### src/rtl/program_loader.sv
// program_loader: streams a program into instruction RAM, runs the core for a set
// number of cycles, drains, then dumps the register file under valid/ready.
module program_loader #(
  parameter int ADDR_W       = 9,
  parameter int RUN_W        = 16,
  parameter int DRAIN_CYCLES = 4,
  parameter int RD_LAT       = 1,
  parameter int NREG         = 16
) (
  input  logic              clock,
  input  logic              reset,
  input  logic              in_valid,
  output logic              in_ready,
  input  logic [31:0]       in_data,
  input  logic              in_last,
  input  logic [RUN_W-1:0]  run_cycles,
  output logic [ADDR_W-1:0] core_addr,
  output logic              core_wen,
  output logic [31:0]       core_wdat,
  output logic              core_working,
  output logic [3:0]        core_rid,
  input  logic [31:0]       core_rdata,
  output logic              out_valid,
  input  logic              out_ready,
  output logic [31:0]       out_data,
  output logic [3:0]        out_idx,
  output logic              out_last,
  output logic              busy,
  output logic              load_full,
  output logic              done
);
  localparam int DW = DRAIN_CYCLES > 0 ? $clog2(DRAIN_CYCLES + 1) : 1;
  localparam int LW = RD_LAT > 0 ? $clog2(RD_LAT + 1) : 1;

  typedef enum logic [2:0] {IDLE, LOAD, RUN, DRAIN, DUMP, DONE} state_t;
  state_t state, next;

  logic [ADDR_W-1:0] count, wr_addr;
  logic [RUN_W-1:0]  run_cnt;
  logic [DW-1:0]     drain_cnt;
  logic [LW-1:0]     lat_cnt;
  logic              acc_in, acc_out, last_word, last_idx;

  assign acc_in    = in_ready & in_valid;
  assign acc_out   = out_valid & out_ready;
  assign wr_addr   = state == IDLE ? '0 : count;
  assign last_word = in_last | (wr_addr == '1);
  assign last_idx  = core_rid == 4'(NREG - 1);

  always_ff @(posedge clock or negedge reset)
    if (!reset) state <= IDLE;
    else        state <= next;

  always_comb begin
    next = state;
    case (state)
      IDLE, LOAD: if (acc_in) next = last_word ? RUN : LOAD;
      RUN:        if (run_cnt == '0) next = DRAIN;
      DRAIN:      if (drain_cnt == DW'(DRAIN_CYCLES - 1)) next = DUMP;
      DUMP:       if (acc_out && last_idx) next = DONE;
      default:    next = IDLE;
    endcase
  end

  always_comb begin
    in_ready = state == IDLE || state == LOAD;
    busy     = state != IDLE;
    done     = state == DONE;
  end

  always_ff @(posedge clock or negedge reset) begin
    if (!reset) begin
      core_addr    <= '0;
      core_wen     <= 1'b0;
      core_wdat    <= '0;
      core_working <= 1'b0;
      core_rid     <= '0;
      out_valid    <= 1'b0;
      out_data     <= '0;
      out_idx      <= '0;
      out_last     <= 1'b0;
      load_full    <= 1'b0;
      count        <= '0;
      run_cnt      <= '0;
      drain_cnt    <= '0;
      lat_cnt      <= '0;
    end else begin
      core_wen     <= acc_in;
      core_working <= state == RUN && run_cnt != '0;
      drain_cnt    <= state == DRAIN ? drain_cnt + 1'b1 : '0;
      if (acc_in) begin
        core_addr <= wr_addr;
        core_wdat <= in_data;
        count     <= wr_addr + 1'b1;
        run_cnt   <= run_cycles;
      end else if (state == RUN && run_cnt != '0)
        run_cnt <= run_cnt - 1'b1;
      if (acc_in && wr_addr == '1)
        load_full <= 1'b1;
      else if (acc_in && state == IDLE && !in_last)
        load_full <= 1'b0;
      // rid is presented RD_LAT cycles before rdata is captured for each index
      if (state != DUMP) begin
        core_rid <= '0;
        lat_cnt  <= '0;
      end else if (acc_out) begin
        out_valid <= 1'b0;
        out_last  <= 1'b0;
        core_rid  <= last_idx ? '0 : core_rid + 1'b1;
        lat_cnt   <= '0;
      end else if (!out_valid && lat_cnt == LW'(RD_LAT)) begin
        out_valid <= 1'b1;
        out_data  <= core_rdata;
        out_idx   <= core_rid;
        out_last  <= last_idx;
      end else if (!out_valid)
        lat_cnt <= lat_cnt + 1'b1;
    end
  end
endmodule

### config.mk
export PLATFORM = ihp-sg13g2
export DESIGN_NAME = program_loader
export DESIGN_NICKNAME = d
export VERILOG_FILES = /design/src/rtl/program_loader.sv
export SDC_FILE = /design/constraint.sdc
export NUM_CORES = 1
export LEC_CHECK = 0
export BUFFER_PORTS_ARGS = -buffer_cell sg13g2_buf_4
export CAP_MARGIN = 20
export CORE_ASPECT_RATIO = 1.4
export CORE_UTILIZATION = 30
export DETAILED_ROUTE_END_ITERATION = 16
export SYNTH_ARGS = -nofsm -noshare
export SYNTH_HDL_FRONTEND = slang
export SYNTH_SLANG_ARGS = --single-unit
### constraint.sdc
create_clock -name clock -period 1.2 [get_ports clock]
set_input_delay 0.36 -clock clock [delete_from_list [all_inputs] [get_ports clock]]
set_output_delay 0.36 -clock clock [all_outputs]
set_load 0.01 [all_outputs]
==> results.md, run 1 <==
- For this run, design rule violations remaining after detail routing come to 0.
- The number of antenna violations at the first check in global routing is 0.
- The critical path ends at busy.
- The count of endpoints failing setup in the final report is 3.
- The number of nets still failing antenna checks after routing is 0.
- The wire-length estimate of the detail-placed layout is 16520 µm.
- The tightest slew margin relative to the limit is 0.9080.
- The H-tree depth reported by CTS is 5.
- The run finished, with violations left.
- The first routing iteration left 131 violations.
- Entering global routing, the biggest net connects 17 pins.
- The core occupancy in the finished layout is 0.4752.
- TritonCTS built the clock tree.
- STA classifies the critical path startpoint as a flop.
- STA classifies the critical path endpoint as an output port.
- The post-route Metal2 wirelength is 11710 µm.
- The initial utilization of the core area, before any placement, comes to 0.3073.
- The checks that failed: max-fanout violations, negative setup slack.
- In the post-route analysis, the smallest setup slack over all paths is -0.06515 ns.
- The count of buffers inserted at the top-level ports is 173.
- The mapped netlist covers 9302 µm².
- On the final layout, the worst clock skew is 0.004137 ns.
- The fraction of the yosys area taken by sequential cells is 0.6214.
- The complex-gate fraction of the synthesized area is 0.06082.
- The cell sitting at the root of the clock tree is a sg13g2_buf_8.
- The clock latency at the later pin of the worst-skew pair is 0.36 ns.
- The via count of the first global-routing pass is 4530.
- Setup repair after global routing could not meet its margin everywhere.
- The post-detailed-routing wire length is 21510 µm.
- The final design area excluding fillers is 14390 µm².
- The die covers 44730 µm².
- The Metal3 routed wirelength is 9407 µm.
- The number of tap cells inserted is 0.
- For this run, the post-layout net count is 806.
- The clock buffer count from CTS is 49.
- The amount of wire on Metal4 after detailed routing is 401 µm.
- Summing all flip-flop and latch instances after layout gives 5790 µm².
- Clock-pin slew was measured on the worst setup and hold paths at 0.02 ns.
- The shortest period the worst path allows is 1.265 ns.
- The number of placed instances, taps included is 652.
- The max-fanout violation count was 1.
- Measured against the total synthesized area, the mux share comes to 0.1424.
- The path class of the lowest-slack min-delay path is primary input to flop.
- For this design the ratio of total power to cell area is 1036 nW/µm².
- The post-route fraction of the period consumed by the critical path is 1.054.
- The number of sinks handled by clock tree synthesis is 118.
- The cell with the largest stage delay on the worst path is sg13g2_dfrbpq_2.
- The count of placed standard cells in the final layout, fillers left out is 729.
- After synthesis, the largest family of logic cells by area is multiplexers.
- Walking the worst path, the cells encountered are buf_8 -> nor3_2 -> inv_2 -> buf_4.
- The share of the synthesized netlist area taken by xor and xnor gates is 0.01873.
- The deepest clock path buffer count is 3.
- The setup slack of the most critical reg-to-reg path is 0.01 ns.
- The number of antenna diodes in the final layout is 0.
- In the final layout, the share of cells above drive strength 1 is 0.4005.
- For this block, the via count after detailed routing is 4150.
- The number of nets handed over by synthesis was 504.
- The total of hold buffers inserted after clock tree synthesis is 0.
- The global-route wire length before repair is 32940 µm.
- The maximum fanout encountered on the critical timing path is 4.
- The floorplan step set the die height to 243.4 µm.
- The endpoint identified for the worst register-to-register timing path is out_data[26].
- For this run, the number of Yosys warnings is 1.
- The number of search-and-repair iterations in the first detailed-routing pass is 4.
- The width of the chip is 183.8 µm.
- The placed cell area is 12350 µm².
- The start of the worst register-to-register path is state[2].
- For the worst setup path, the data arrival time is 0.91 ns.
- Among all flip-flop cells after synthesis, the most frequent one is sg13g2_dfrbpq_1.
- The final number of hold-violating endpoints came to 0.
- The tool flagged a number of max-cap violations equal to 0.
- Fill cells in the final layout number 1680.
- The multi-input combinational cells in the finished layout cover a total of 3248 µm².
- The beginning of the worst hold path is run_cycles[9].
- The detail-routed via count per cell is 5.693.
- The depth of the worst register-to-register path is 7.
- The core region is 30280 µm².
- Synthesis produced 419 cells.
- The largest single stage delay on the critical path is 0.20 ns.
- The simple-gate share of the synthesized area is 0.1155.
- The data required time of the worst path is 0.84 ns.
- At the end of routability-driven placement, the weighted congestion stood at 0.5572.
- The number of slew-limit violations in the final report is 0.
- The leakage power is 1.135 µW.
- The slew at the pin closest to its max-slew limit is 0.2306 ns.
- By startpoint and endpoint, the worst setup path is classified as flop to output port.
- The cell row count is 54.
- Summing internal, switching and leakage power gives 14910 µW.
- Relative to the synthesized area, the layout overhead comes to 54.67%.
- The worst-case vdd ir drop is 9991 µV.
- Timing would allow up to 790.4 MHz.
- Tracing the worst setup path back leads to its startpoint at state[1].
- The top-level I/O count is 174.
- The post-synthesis area per instance is 22.20 µm².
- The total overflow left after global routing is 0.
- The number of synthesized register bits is 118.
- After detailed routing, the average wire length per cell comes to 29.51 µm.
- The count of unique library cells instantiated by Yosys is 35.
- The overall routing resource usage is 0.06572.
- The post-placement setup slack is -0.1408 ns.
power by group:
part | total (µW) | internal, µW | switching, µW
clock network | 5520 | 3970 | 1560
logic | 2330 | 1370 | 958
registers | 7060 | 6640 | 421
timing repair:
action | in CTS | in global routing
resized for setup | 17 | 35
setup buffers | 9 | 11
pin swaps | 4 | 8
setup endpoints to repair | 18 | 84
kinds of logic (layout without fill, tap and decap cells):
| kind of cell | count (synthesis) | count (layout) |
|---|---|---|
| AND/OR/NAND/NOR | 110 | 110 |
| XOR/XNOR | 12 | 12 |
| buffers and inverters | 47 | 357 |
| AO/OA/AOI/OAI | 59 | 59 |
| multiplexers | 73 | 73 |
| flip-flops | 118 | 118 |
sequential cells by signal (all words and copies together) (netlist names), 3 cells and up:
name	flops
core_wdat	32
out_data	32
run_cnt	16
core_addr	9
count	9
core_rid	4
out_idx	4
drain_cnt	3
state	3
cell usage in the layout (no fill, tap or decap), types with 5 or more instances in the layout:
master / netlist / final
sg13g2_a21oi_1: 15 / 14
sg13g2_a22oi_1: 10 / 10
sg13g2_and2_1: 6 / 5
sg13g2_and4_1: 5 / 5
sg13g2_buf_1: 13 / 65
sg13g2_buf_16: 0 / 17
sg13g2_buf_2: 8 / 16
sg13g2_buf_4: 2 / 175
sg13g2_buf_8: 3 / 53
sg13g2_dfrbpq_1: 118 / 113
sg13g2_dfrbpq_2: 0 / 5
sg13g2_inv_1: 20 / 29
sg13g2_mux2_1: 73 / 73
sg13g2_nand2_1: 28 / 26
sg13g2_nand3_1: 11 / 11
sg13g2_nand4_1: 5 / 5
sg13g2_nor2_1: 15 / 14
sg13g2_nor3_1: 9 / 6
sg13g2_nor3_2: 2 / 5
sg13g2_nor4_2: 2 / 8
sg13g2_o21ai_1: 31 / 31
sg13g2_or4_1: 6 / 6
sg13g2_xnor2_1: 8 / 8
cell type report:
class,instances,share of cell area
multi-input cells,254,0.2257
repair buffers,277,0.2554
inverters,21,0.008197
clock buffers,49,0.1045
flip-flops and latches,118,0.4024
clock inverters,10,0.003783
routing by layer:
metal   share of wire  global-route usage  up-vias
Metal4          0.019           0.0002008        0
Metal1              -                   -     2193
Metal2           0.54              0.1676     1888
Metal3           0.44              0.1021       69
Metal5              0                   0        -
metrics by stage:
stage	setup TNS, ns	hold WS, ns
after global placement	-0.1037	0.2811
after floorplan	0	0.2699
final	-0.1907	0.1567
after detailed placement	-1.390	0.2882
after global routing	-1.423	0.1367
after CTS	-0.3180	0.1368
worst min-delay path by stage:
stage | cells past startpoint | end | slack (ns)
3_5_place_dp | 2 | core_addr[1] | 0.29
6_report | 3 | run_cnt[9] | 0.16
4_1_cts | 3 | run_cnt[9] | 0.14
2_1_floorplan | 1 | drain_cnt[0] | 0.27
5_1_grt | 3 | run_cnt[4] | 0.14
3_3_place_gp | 1 | drain_cnt[0] | 0.28
critical path, delay by kind of cell (launching register included):
family | cells | cell delay, ns
buf+inv | 3 | 0.22
flops | 1 | 0.20
simple gates | 1 | 0.12
cells in the mapped netlist (9+ instances only):
master | number | area share
sg13g2_a21oi_1 | 15 | 0.015
sg13g2_a22oi_1 | 10 | 0.012
sg13g2_buf_1 | 13 | 0.010
sg13g2_dfrbpq_1 | 118 | 0.62
sg13g2_inv_1 | 20 | 0.012
sg13g2_mux2_1 | 73 | 0.14
sg13g2_nand2_1 | 28 | 0.022
sg13g2_nand3_1 | 11 | 0.011
sg13g2_nor2_1 | 15 | 0.012
sg13g2_nor3_1 | 9 | 0.0088
sg13g2_o21ai_1 | 31 | 0.030
Note: power is estimated with default switching activity, not from simulation.
==> run 2, diff against run 1 <==
--- a/config.mk
+++ b/config.mk
@@ -10,6 +10,7 @@
 export CORE_ASPECT_RATIO = 1.4
 export CORE_UTILIZATION = 30
 export DETAILED_ROUTE_END_ITERATION = 16
+export SETUP_SLACK_MARGIN = 0.5
 export SYNTH_ARGS = -nofsm -noshare
 export SYNTH_HDL_FRONTEND = slang
 export SYNTH_SLANG_ARGS = --single-unit
==> run 2 against run 1 <==
Compared with the run above: the run still ends with max-fanout violations, negative setup slack unresolved; maximum frequency fell by 0.16%; count of clock-buffer cells in the layout rose by 1; hold slack got worse by 0.0055 ns; via count rose by 12%; sequential power rose by 3.3%; clock skew rose by 0.0030 ns; critical path depth did not move; die area did not move; power rose by 8.2%; critical path type unchanged.
==> results.md, run 2 (synthesized netlist as in run 1, its figures left out) <==
- The CTS clock-pin slew for the worst setup and hold paths was 0.02 ns (about the same).
- STA classifies the critical path startpoint as a flop.
- The post-route fraction of the period consumed by the critical path is 1.056 (+0.001699).
- The power per standard cell area is 955.8 nW/µm² (-7.8%).
- The width of the chip is 183.8 µm (unchanged).
- The number of filler instances in the final layout was 1506 (-10%).
- The number of antenna violations at the first check in global routing is 0 (unchanged).
- The number of nets still failing antenna checks after routing is 0 (unchanged).
- The run finished, with violations left.
- The most frequent standard cell in the layout excluding fill and tap cells is sg13g2_buf_1.
- The count of buffers inserted at the top-level ports is 173 (unchanged).
- The cell row count is 54 (unchanged).
- The maximum fanout encountered on the critical timing path is 3 (-1).
- The total of hold buffers inserted after clock tree synthesis is 0 (unchanged).
- The library cells used most frequently in the layout, excluding fill and tap cells, are 151 x sg13g2_buf_1, 145 x sg13g2_buf_8, 98 x sg13g2_dfrbpq_2.
- The count of endpoints failing setup in the final report is 67 (+64).
- The number of slew-limit violations in the final report is 0 (unchanged).
- The final number of hold-violating endpoints is 0 (unchanged).
- The root buffer selected by CTS is sg13g2_buf_8.
- The overall die area is 44730 µm² (unchanged).
- The data required time of the worst path was 0.84 ns (about the same).
- Among all stages on the critical path, the largest delay is contributed by sg13g2_dfrbpq_2.
- The routability congestion estimate was 0.5434 (-2.5%).
- The number of placed instances, taps included came to 646 (-0.92%).
- The number of violations reported at the end of detailed-routing iteration 0 is 246 (+88%).
- The post-detailed-route DRC marker count is 0 (unchanged).
- The final HPWL from detailed placement is 16340 µm (-1.1%).
- The sum of buffers and inverters on the critical path was 2 (-1).
- The number of sinks handled by clock tree synthesis is 118 (unchanged).
- The average routed wire per standard cell is 28.66 µm (-2.9%).
- The number of search-and-repair iterations in the first detailed-routing pass is 4 (unchanged).
- The count of placed standard cells in the final layout, fillers left out is 850 (+17%).
- The via count of the first global-routing pass is 4990 (+10%).
- The worst setup path startpoint is state[1].
- The antenna diode count is 0 (unchanged).
- The post-layout worst setup margin is -0.06719 ns (-0.002039 ns).
- The maximum number of pins on one net before global-route repair is 17 (unchanged).
- The shortest period the worst path allows is 1.267 ns (+0.002039 ns).
- The total negative setup slack is -2.468 ns (-2.277 ns).
- The peak per-stage delay on the critical path is 0.20 ns (about the same).
- The checks that failed: max-fanout violations, negative setup slack.
- The arrival time of the worst setup path is 0.91 ns (about the same).
- The height of the chip came to 243.4 µm (unchanged).
- The number of tap cells inserted is 0 (unchanged).
- The worst hold slack after final layout is 0.1512 ns (-0.005482 ns).
- The deepest clock path buffer count came to 3 (unchanged).
- The leakage power was 1.053 µW (-7.2%).
- The worst setup path is captured at an output port.
- The clock buffer count from CTS is 49 (unchanged).
- Setup repair after global routing could not meet its margin everywhere.
- The share of post-route cells with drive strength above 1 is 0.5294 (+0.1289).
- The beginning of the worst hold path is run_cycles[9].
- The overall routing resource usage came to 0.07300 (+0.007285).
- The total grt overflow is 0 (unchanged).
- The area growth from synthesis to layout is 81.41%.
- The critical path goes through buf_1 -> nor2b_2 -> and2_1 -> buf_8.
- The path class of the lowest-slack min-delay path is primary input to flop.
- The post-placement setup slack was -0.01632 ns (+0.1245 ns).
- The class of the most critical setup path is flop to output port.
- The kind of cell with the highest combined delay along the critical path is flip-flops.
- The post-detailed-routing wire length is 24360 µm (+13%).
- In this run the critical register-to-register path is launched from state[1].
- The top-level I/O count is 174 (unchanged).
- The count of maximum capacitance violations was 0 (unchanged).
- In the final layout, the registers with the most flip-flops are core_wdat x32, out_data x32, run_cnt x16.
- The via count came to 4667 (+12%).
- The max-fanout violation count is 1 (unchanged).
- TritonCTS built the clock tree.
- The count of nets after finishing is 926 (+15%).
- The core area came to 30280 µm² (unchanged).
- The global-route wire length before repair is 36820 µm (+12%).
- The total power of the final layout is 16130 µW (+8.2%).
- The H-tree depth reported by CTS came to 5 (unchanged).
- The initial cell density of the core is 0.3073 (unchanged).
- The worst clock skew came to 0.007125 ns (+0.002988 ns).
- The tightest slew margin relative to the limit is 0.9233 (+0.01529).
- The maximum clock rate is 789.1 MHz (-0.16%).
- The worst-case vdd ir drop is 12800 µV (+28%).
- The clock latency at the later pin of the worst-skew pair came to 0.36 ns (about the same).
- The slew at the pin closest to its max-slew limit was 0.1923 ns (-0.03833 ns).
- The detail-routed via count per cell is 5.491 (-3.6%).
[run 2: per-stage QoR]
stage	utilization	area (µm²)
finish	0.5574	16880
global route	0.5574	16880
CTS	0.5399	16340
detailed placement	0.4100	12410
global placement	0.4100	12410
floorplan	-	9700
[run 2: cell type report]
cell class	count	area, µm²	area share
multi-input combinational	254	3375	0.2000
clock inverter	10	54.43	0.003225
sequential	118	5958	0.3531
clock buffer	50	1511	0.08956
inverter	21	147.0	0.008709
timing repair buffer	397	5830	0.3454
[run 2: power breakdown]
part	internal (µW)	switching (µW)
registers	6790	507
logic	2140	1140
clock network	3980	1580
[run 2: worst min-delay path, delay by kind of cell]
family                 cells  cell delay [ns]
buffers and inverters      1             0.06
and+or+nand+nor            1             0.03
AOI/OAI and AO/OA          1             0.04
[run 2: worst paths after layout]
| check | end | slack, ns | cells past startpoint |
|---|---|---|---|
| worst max-delay path | done | -0.07 | 4 |
| worst min-delay path | run_cnt[9] | 0.15 | 3 |
| worst max register to register | core_wdat[24] | -0.06 | 10 |
| worst min register to register | drain_cnt[0] | 0.30 | 1 |
| max in group asynchronous | core_addr[1] | 0.65 | 3 |
| min in group asynchronous | core_wdat[13] | 0.25 | 1 |
[run 2: what timing repair did]
action	in CTS	in global routing
setup buffers	108	36
resized for setup	262	39
pin swaps	25	19
endpoints found under the setup margin	206	207
[run 2: per-layer routing]
| metal | wire, µm | vias to the layer above | track usage |
|---|---|---|---|
| Metal1 | - | 2430 | - |
| Metal2 | 13750 | 2141 | 0.1907 |
| Metal3 | 10180 | 96 | 0.1098 |
| Metal4 | 434 | 0 | 0.0002008 |
| Metal5 | 0 | - | 0 |
==> run 3, diff against run 2 <==
--- a/config.mk
+++ b/config.mk
@@ -11,6 +11,7 @@
 export CORE_UTILIZATION = 30
 export DETAILED_ROUTE_END_ITERATION = 16
 export SETUP_SLACK_MARGIN = 0.5
+export SKIP_CTS_REPAIR_TIMING = 1
 export SYNTH_ARGS = -nofsm -noshare
 export SYNTH_HDL_FRONTEND = slang
 export SYNTH_SLANG_ARGS = --single-unit
==> constraint.sdc (replaced) <==
create_clock -name clock -period 1.54 [get_ports clock]
set_input_delay 0.462 -clock clock [delete_from_list [all_inputs] [get_ports clock]]
set_output_delay 0.462 -clock clock [all_outputs]
set_load 0.01 [all_outputs]
==> run 3 against run 2 <==
Compared with the run above: the run ends with max-fanout violations unresolved; hold slack improved by 0.11 ns; clock skew rose by 0.0077 ns; combinational power fell by 23%; global-route usage fell by 1.1 points; power fell by 22%; clock power fell by 22%; design area fell by 4.0%; count of clock-buffer cells in the layout fell by 1; register-to-register slack improved by 0.29 ns; routed wire length rose by 0.12%; sequential power fell by 21%; critical path depth did not move; critical endpoint is now busy; largest cell class unchanged; largest power group unchanged.
==> results.md, run 3 (synthesized netlist as in run 1, its figures left out) <==
- In this run the clock root is driven by a sg13g2_buf_8.
- The maximum fanout encountered on the critical timing path is 5 (+2).
- Static timing analysis puts the maximum clock frequency at 720.0 MHz.
- The run finished, with violations left.
- The initial cell density of the core is 0.3073 (unchanged).
- The number of filler instances in the final layout is 1559 (+3.5%).
- The count of maximum capacitance violations is 0 (unchanged).
- The number of slew-limit violations in the final report is 0 (unchanged).
- The setup slack of the most critical reg-to-reg path is 0.23 ns (+0.29 ns).
- The share of post-route cells with drive strength above 1 is 0.4904 (-0.03903).
- The routability congestion estimate is 0.5182 (-4.6%).
- The via count of the first global-routing pass came to 4302 (-14%).
- The overall die area came to 44730 µm² (unchanged).
- The antenna diode count is 0 (unchanged).
- The clock latency at the later pin of the worst-skew pair came to 0.37 ns (about the same).
- The average routed wire per standard cell is 29.31 µm (+2.3%).
- The worst setup path is launched from a flop.
- The count of placed standard cells in the final layout, fillers left out is 832 (-2.1%).
- The number of search-and-repair iterations in the first detailed-routing pass is 4 (unchanged).
- The global-route wire length before repair is 31070 µm (-16%).
- The CTS clock-pin slew for the worst setup and hold paths came to 0.03 ns (about the same).
- The tightest min-delay check is of the primary input to flop type.
- The slew at the pin closest to its max-slew limit is 0.2725 ns (+0.08025 ns).
- The post-detailed-routing wire length came to 24390 µm (+0.12%).
- In the layout the commonest cells are 164 x sg13g2_buf_1, 139 x sg13g2_buf_8, 104 x sg13g2_dfrbpq_2.
- The post-placement setup slack is 0.08537 ns (+0.1017 ns).
- The amount of wire on Metal4 after detailed routing came to 765 µm (+76%).
- The Metal3 routed wirelength is 9305 µm (-8.6%).
- The power per standard cell area was 777.4 nW/µm² (-19%).
- The count of endpoints failing setup in the final report came to 0 (-100%).
- The number of tap cells inserted was 0 (unchanged).
- The height of the chip came to 243.4 µm (unchanged).
- The post-detailed-route DRC marker count is 0 (unchanged).
- Dividing the final minimum period by the clock period gives 0.9019.
- The detail-routed via count per cell is 5.505 (+0.26%).
- The max-fanout violation count is 1 (unchanged).
- The number of nets still failing antenna checks after routing was 0 (unchanged).
- The clock buffer count from CTS came to 49 (unchanged).
- Setup repair after global routing could not meet its margin everywhere.
- The nature of the critical path endpoint is an output port.
- The leakage power was 1.073 µW (+1.9%).
- The via count is 4580 (-1.9%).
- The final number of hold-violating endpoints is 0 (unchanged).
- The checks that failed: max-fanout violations.
- The H-tree depth reported by CTS was 5 (unchanged).
- The largest registers in the layout are core_wdat x32, out_data x32, run_cnt x16.
- The post-layout worst setup margin was 0.1511 ns (+0.2183 ns).
- The count of buffers inserted at the top-level ports was 173 (unchanged).
- The number of sinks handled by clock tree synthesis was 118 (unchanged).
- The cell row count came to 54 (unchanged).
- The final design area excluding fillers is 16200 µm² (-4.0%).
- The arrival time of the worst setup path is 0.93 ns (+0.02 ns).
- Subtracting the final worst setup slack from the clock period gives 1.389 ns.
- The top-level I/O count came to 174 (unchanged).
- The final HPWL from detailed placement came to 16330 µm (about the same).
- The post-route Metal2 wirelength is 14320 µm (+4.1%).
- The worst-case vdd ir drop was 8600 µV (-33%).
- The width of the chip is 183.8 µm (unchanged).
- The number of antenna violations at the first check in global routing was 0 (unchanged).
- The most frequent standard cell in the layout excluding fill and tap cells is sg13g2_buf_1.
- The tightest slew margin relative to the limit is 0.8913 (-0.03201).
- The number of violations reported at the end of detailed-routing iteration 0 is 190 (-23%).
- TritonCTS built the clock tree.
- The critical path in this run is classified as flop to output port.
- The overall routing resource usage is 0.06211 (-0.01089).
- The maximum number of pins on one net before global-route repair is 17 (unchanged).
- The data required time of the worst path is 1.08 ns (+0.24 ns).
- The highest signal layer in the routed design is Metal4.
- The core area is 30280 µm² (unchanged).
- The number of placed instances, taps included is 618 (-4.3%).
- The count of nets after finishing was 909 (-1.8%).
- The total grt overflow is 0 (unchanged).
- The deepest clock path buffer count came to 3 (unchanged).
- The worst clock skew is 0.01487 ns (+0.007742 ns).
- The placed cell area is 12050 µm² (-2.9%).
- Relative to the synthesized area, the layout overhead comes to 74.12%.
-- run 3: changes by cell type in the layout (fill, tap and decap cells not counted), moves of 8 or more --
cell and change:
sg13g2_buf_1 +13, sg13g2_buf_16 -8, sg13g2_buf_2 -12, sg13g2_nand2_1 +10, sg13g2_nand2_2 -10
-- run 3: path summary, 6_finish.rpt --
kind	start	end	cells after the start
max in group asynchronous	reset	out_data[7]	3
worst min register to register	drain_cnt[0]	drain_cnt[0]	1
worst max-delay path	state[0]	busy	4
worst max register to register	state[1]	state[0]	9
min in group asynchronous	reset	run_cnt[14]	1
worst min-delay path	run_cycles[7]	run_cnt[7]	3
-- run 3: routing by layer --
metal | vias up | global-route usage
Metal5 | - | 0
Metal4 | 0 | 0.0009035
Metal3 | 80 | 0.09368
Metal2 | 2104 | 0.1612
Metal1 | 2396 | -
-- run 3: stage by stage --
stage	hold WS (ns)	utilization	power [µW]	setup TNS [ns]
6_report	0.2651	0.5350	12590	0
5_1_grt	0.2409	0.5350	13050	0
4_1_cts	0.2454	0.4495	11540	-0.0002814
3_5_place_dp	0.2926	0.3981	7231	0
3_3_place_gp	0.2819	0.3981	7171	0
2_1_floorplan	0.2699	-	6257	0
-- run 3: cell type report --
| cell class | count | area [µm²] | share of cell area |
|---|---|---|---|
| Timing Repair Buffer | 380 | 5245 | 0.3238 |
| Inverter | 21 | 119.8 | 0.007393 |
| Sequential cell | 118 | 5969 | 0.3685 |
| Clock inverter | 10 | 54.43 | 0.003361 |
| Multi-Input combinational cell | 254 | 3304 | 0.2040 |
| Clock buffer | 49 | 1504 | 0.09286 |
-- run 3: worst max-delay path, cell delays in order, from the launching register on --
cell and delay, ns:
sg13g2_dfrbpq_2 0.21, sg13g2_buf_8 0.08, sg13g2_nor3_2 0.12, sg13g2_inv_2 0.06, sg13g2_buf_4 0.09
-- run 3: power by group --
group	internal [µW]	switching, µW
sequential	5300	462
clock	3090	1220
combinational	1670	846
total	10100	2530
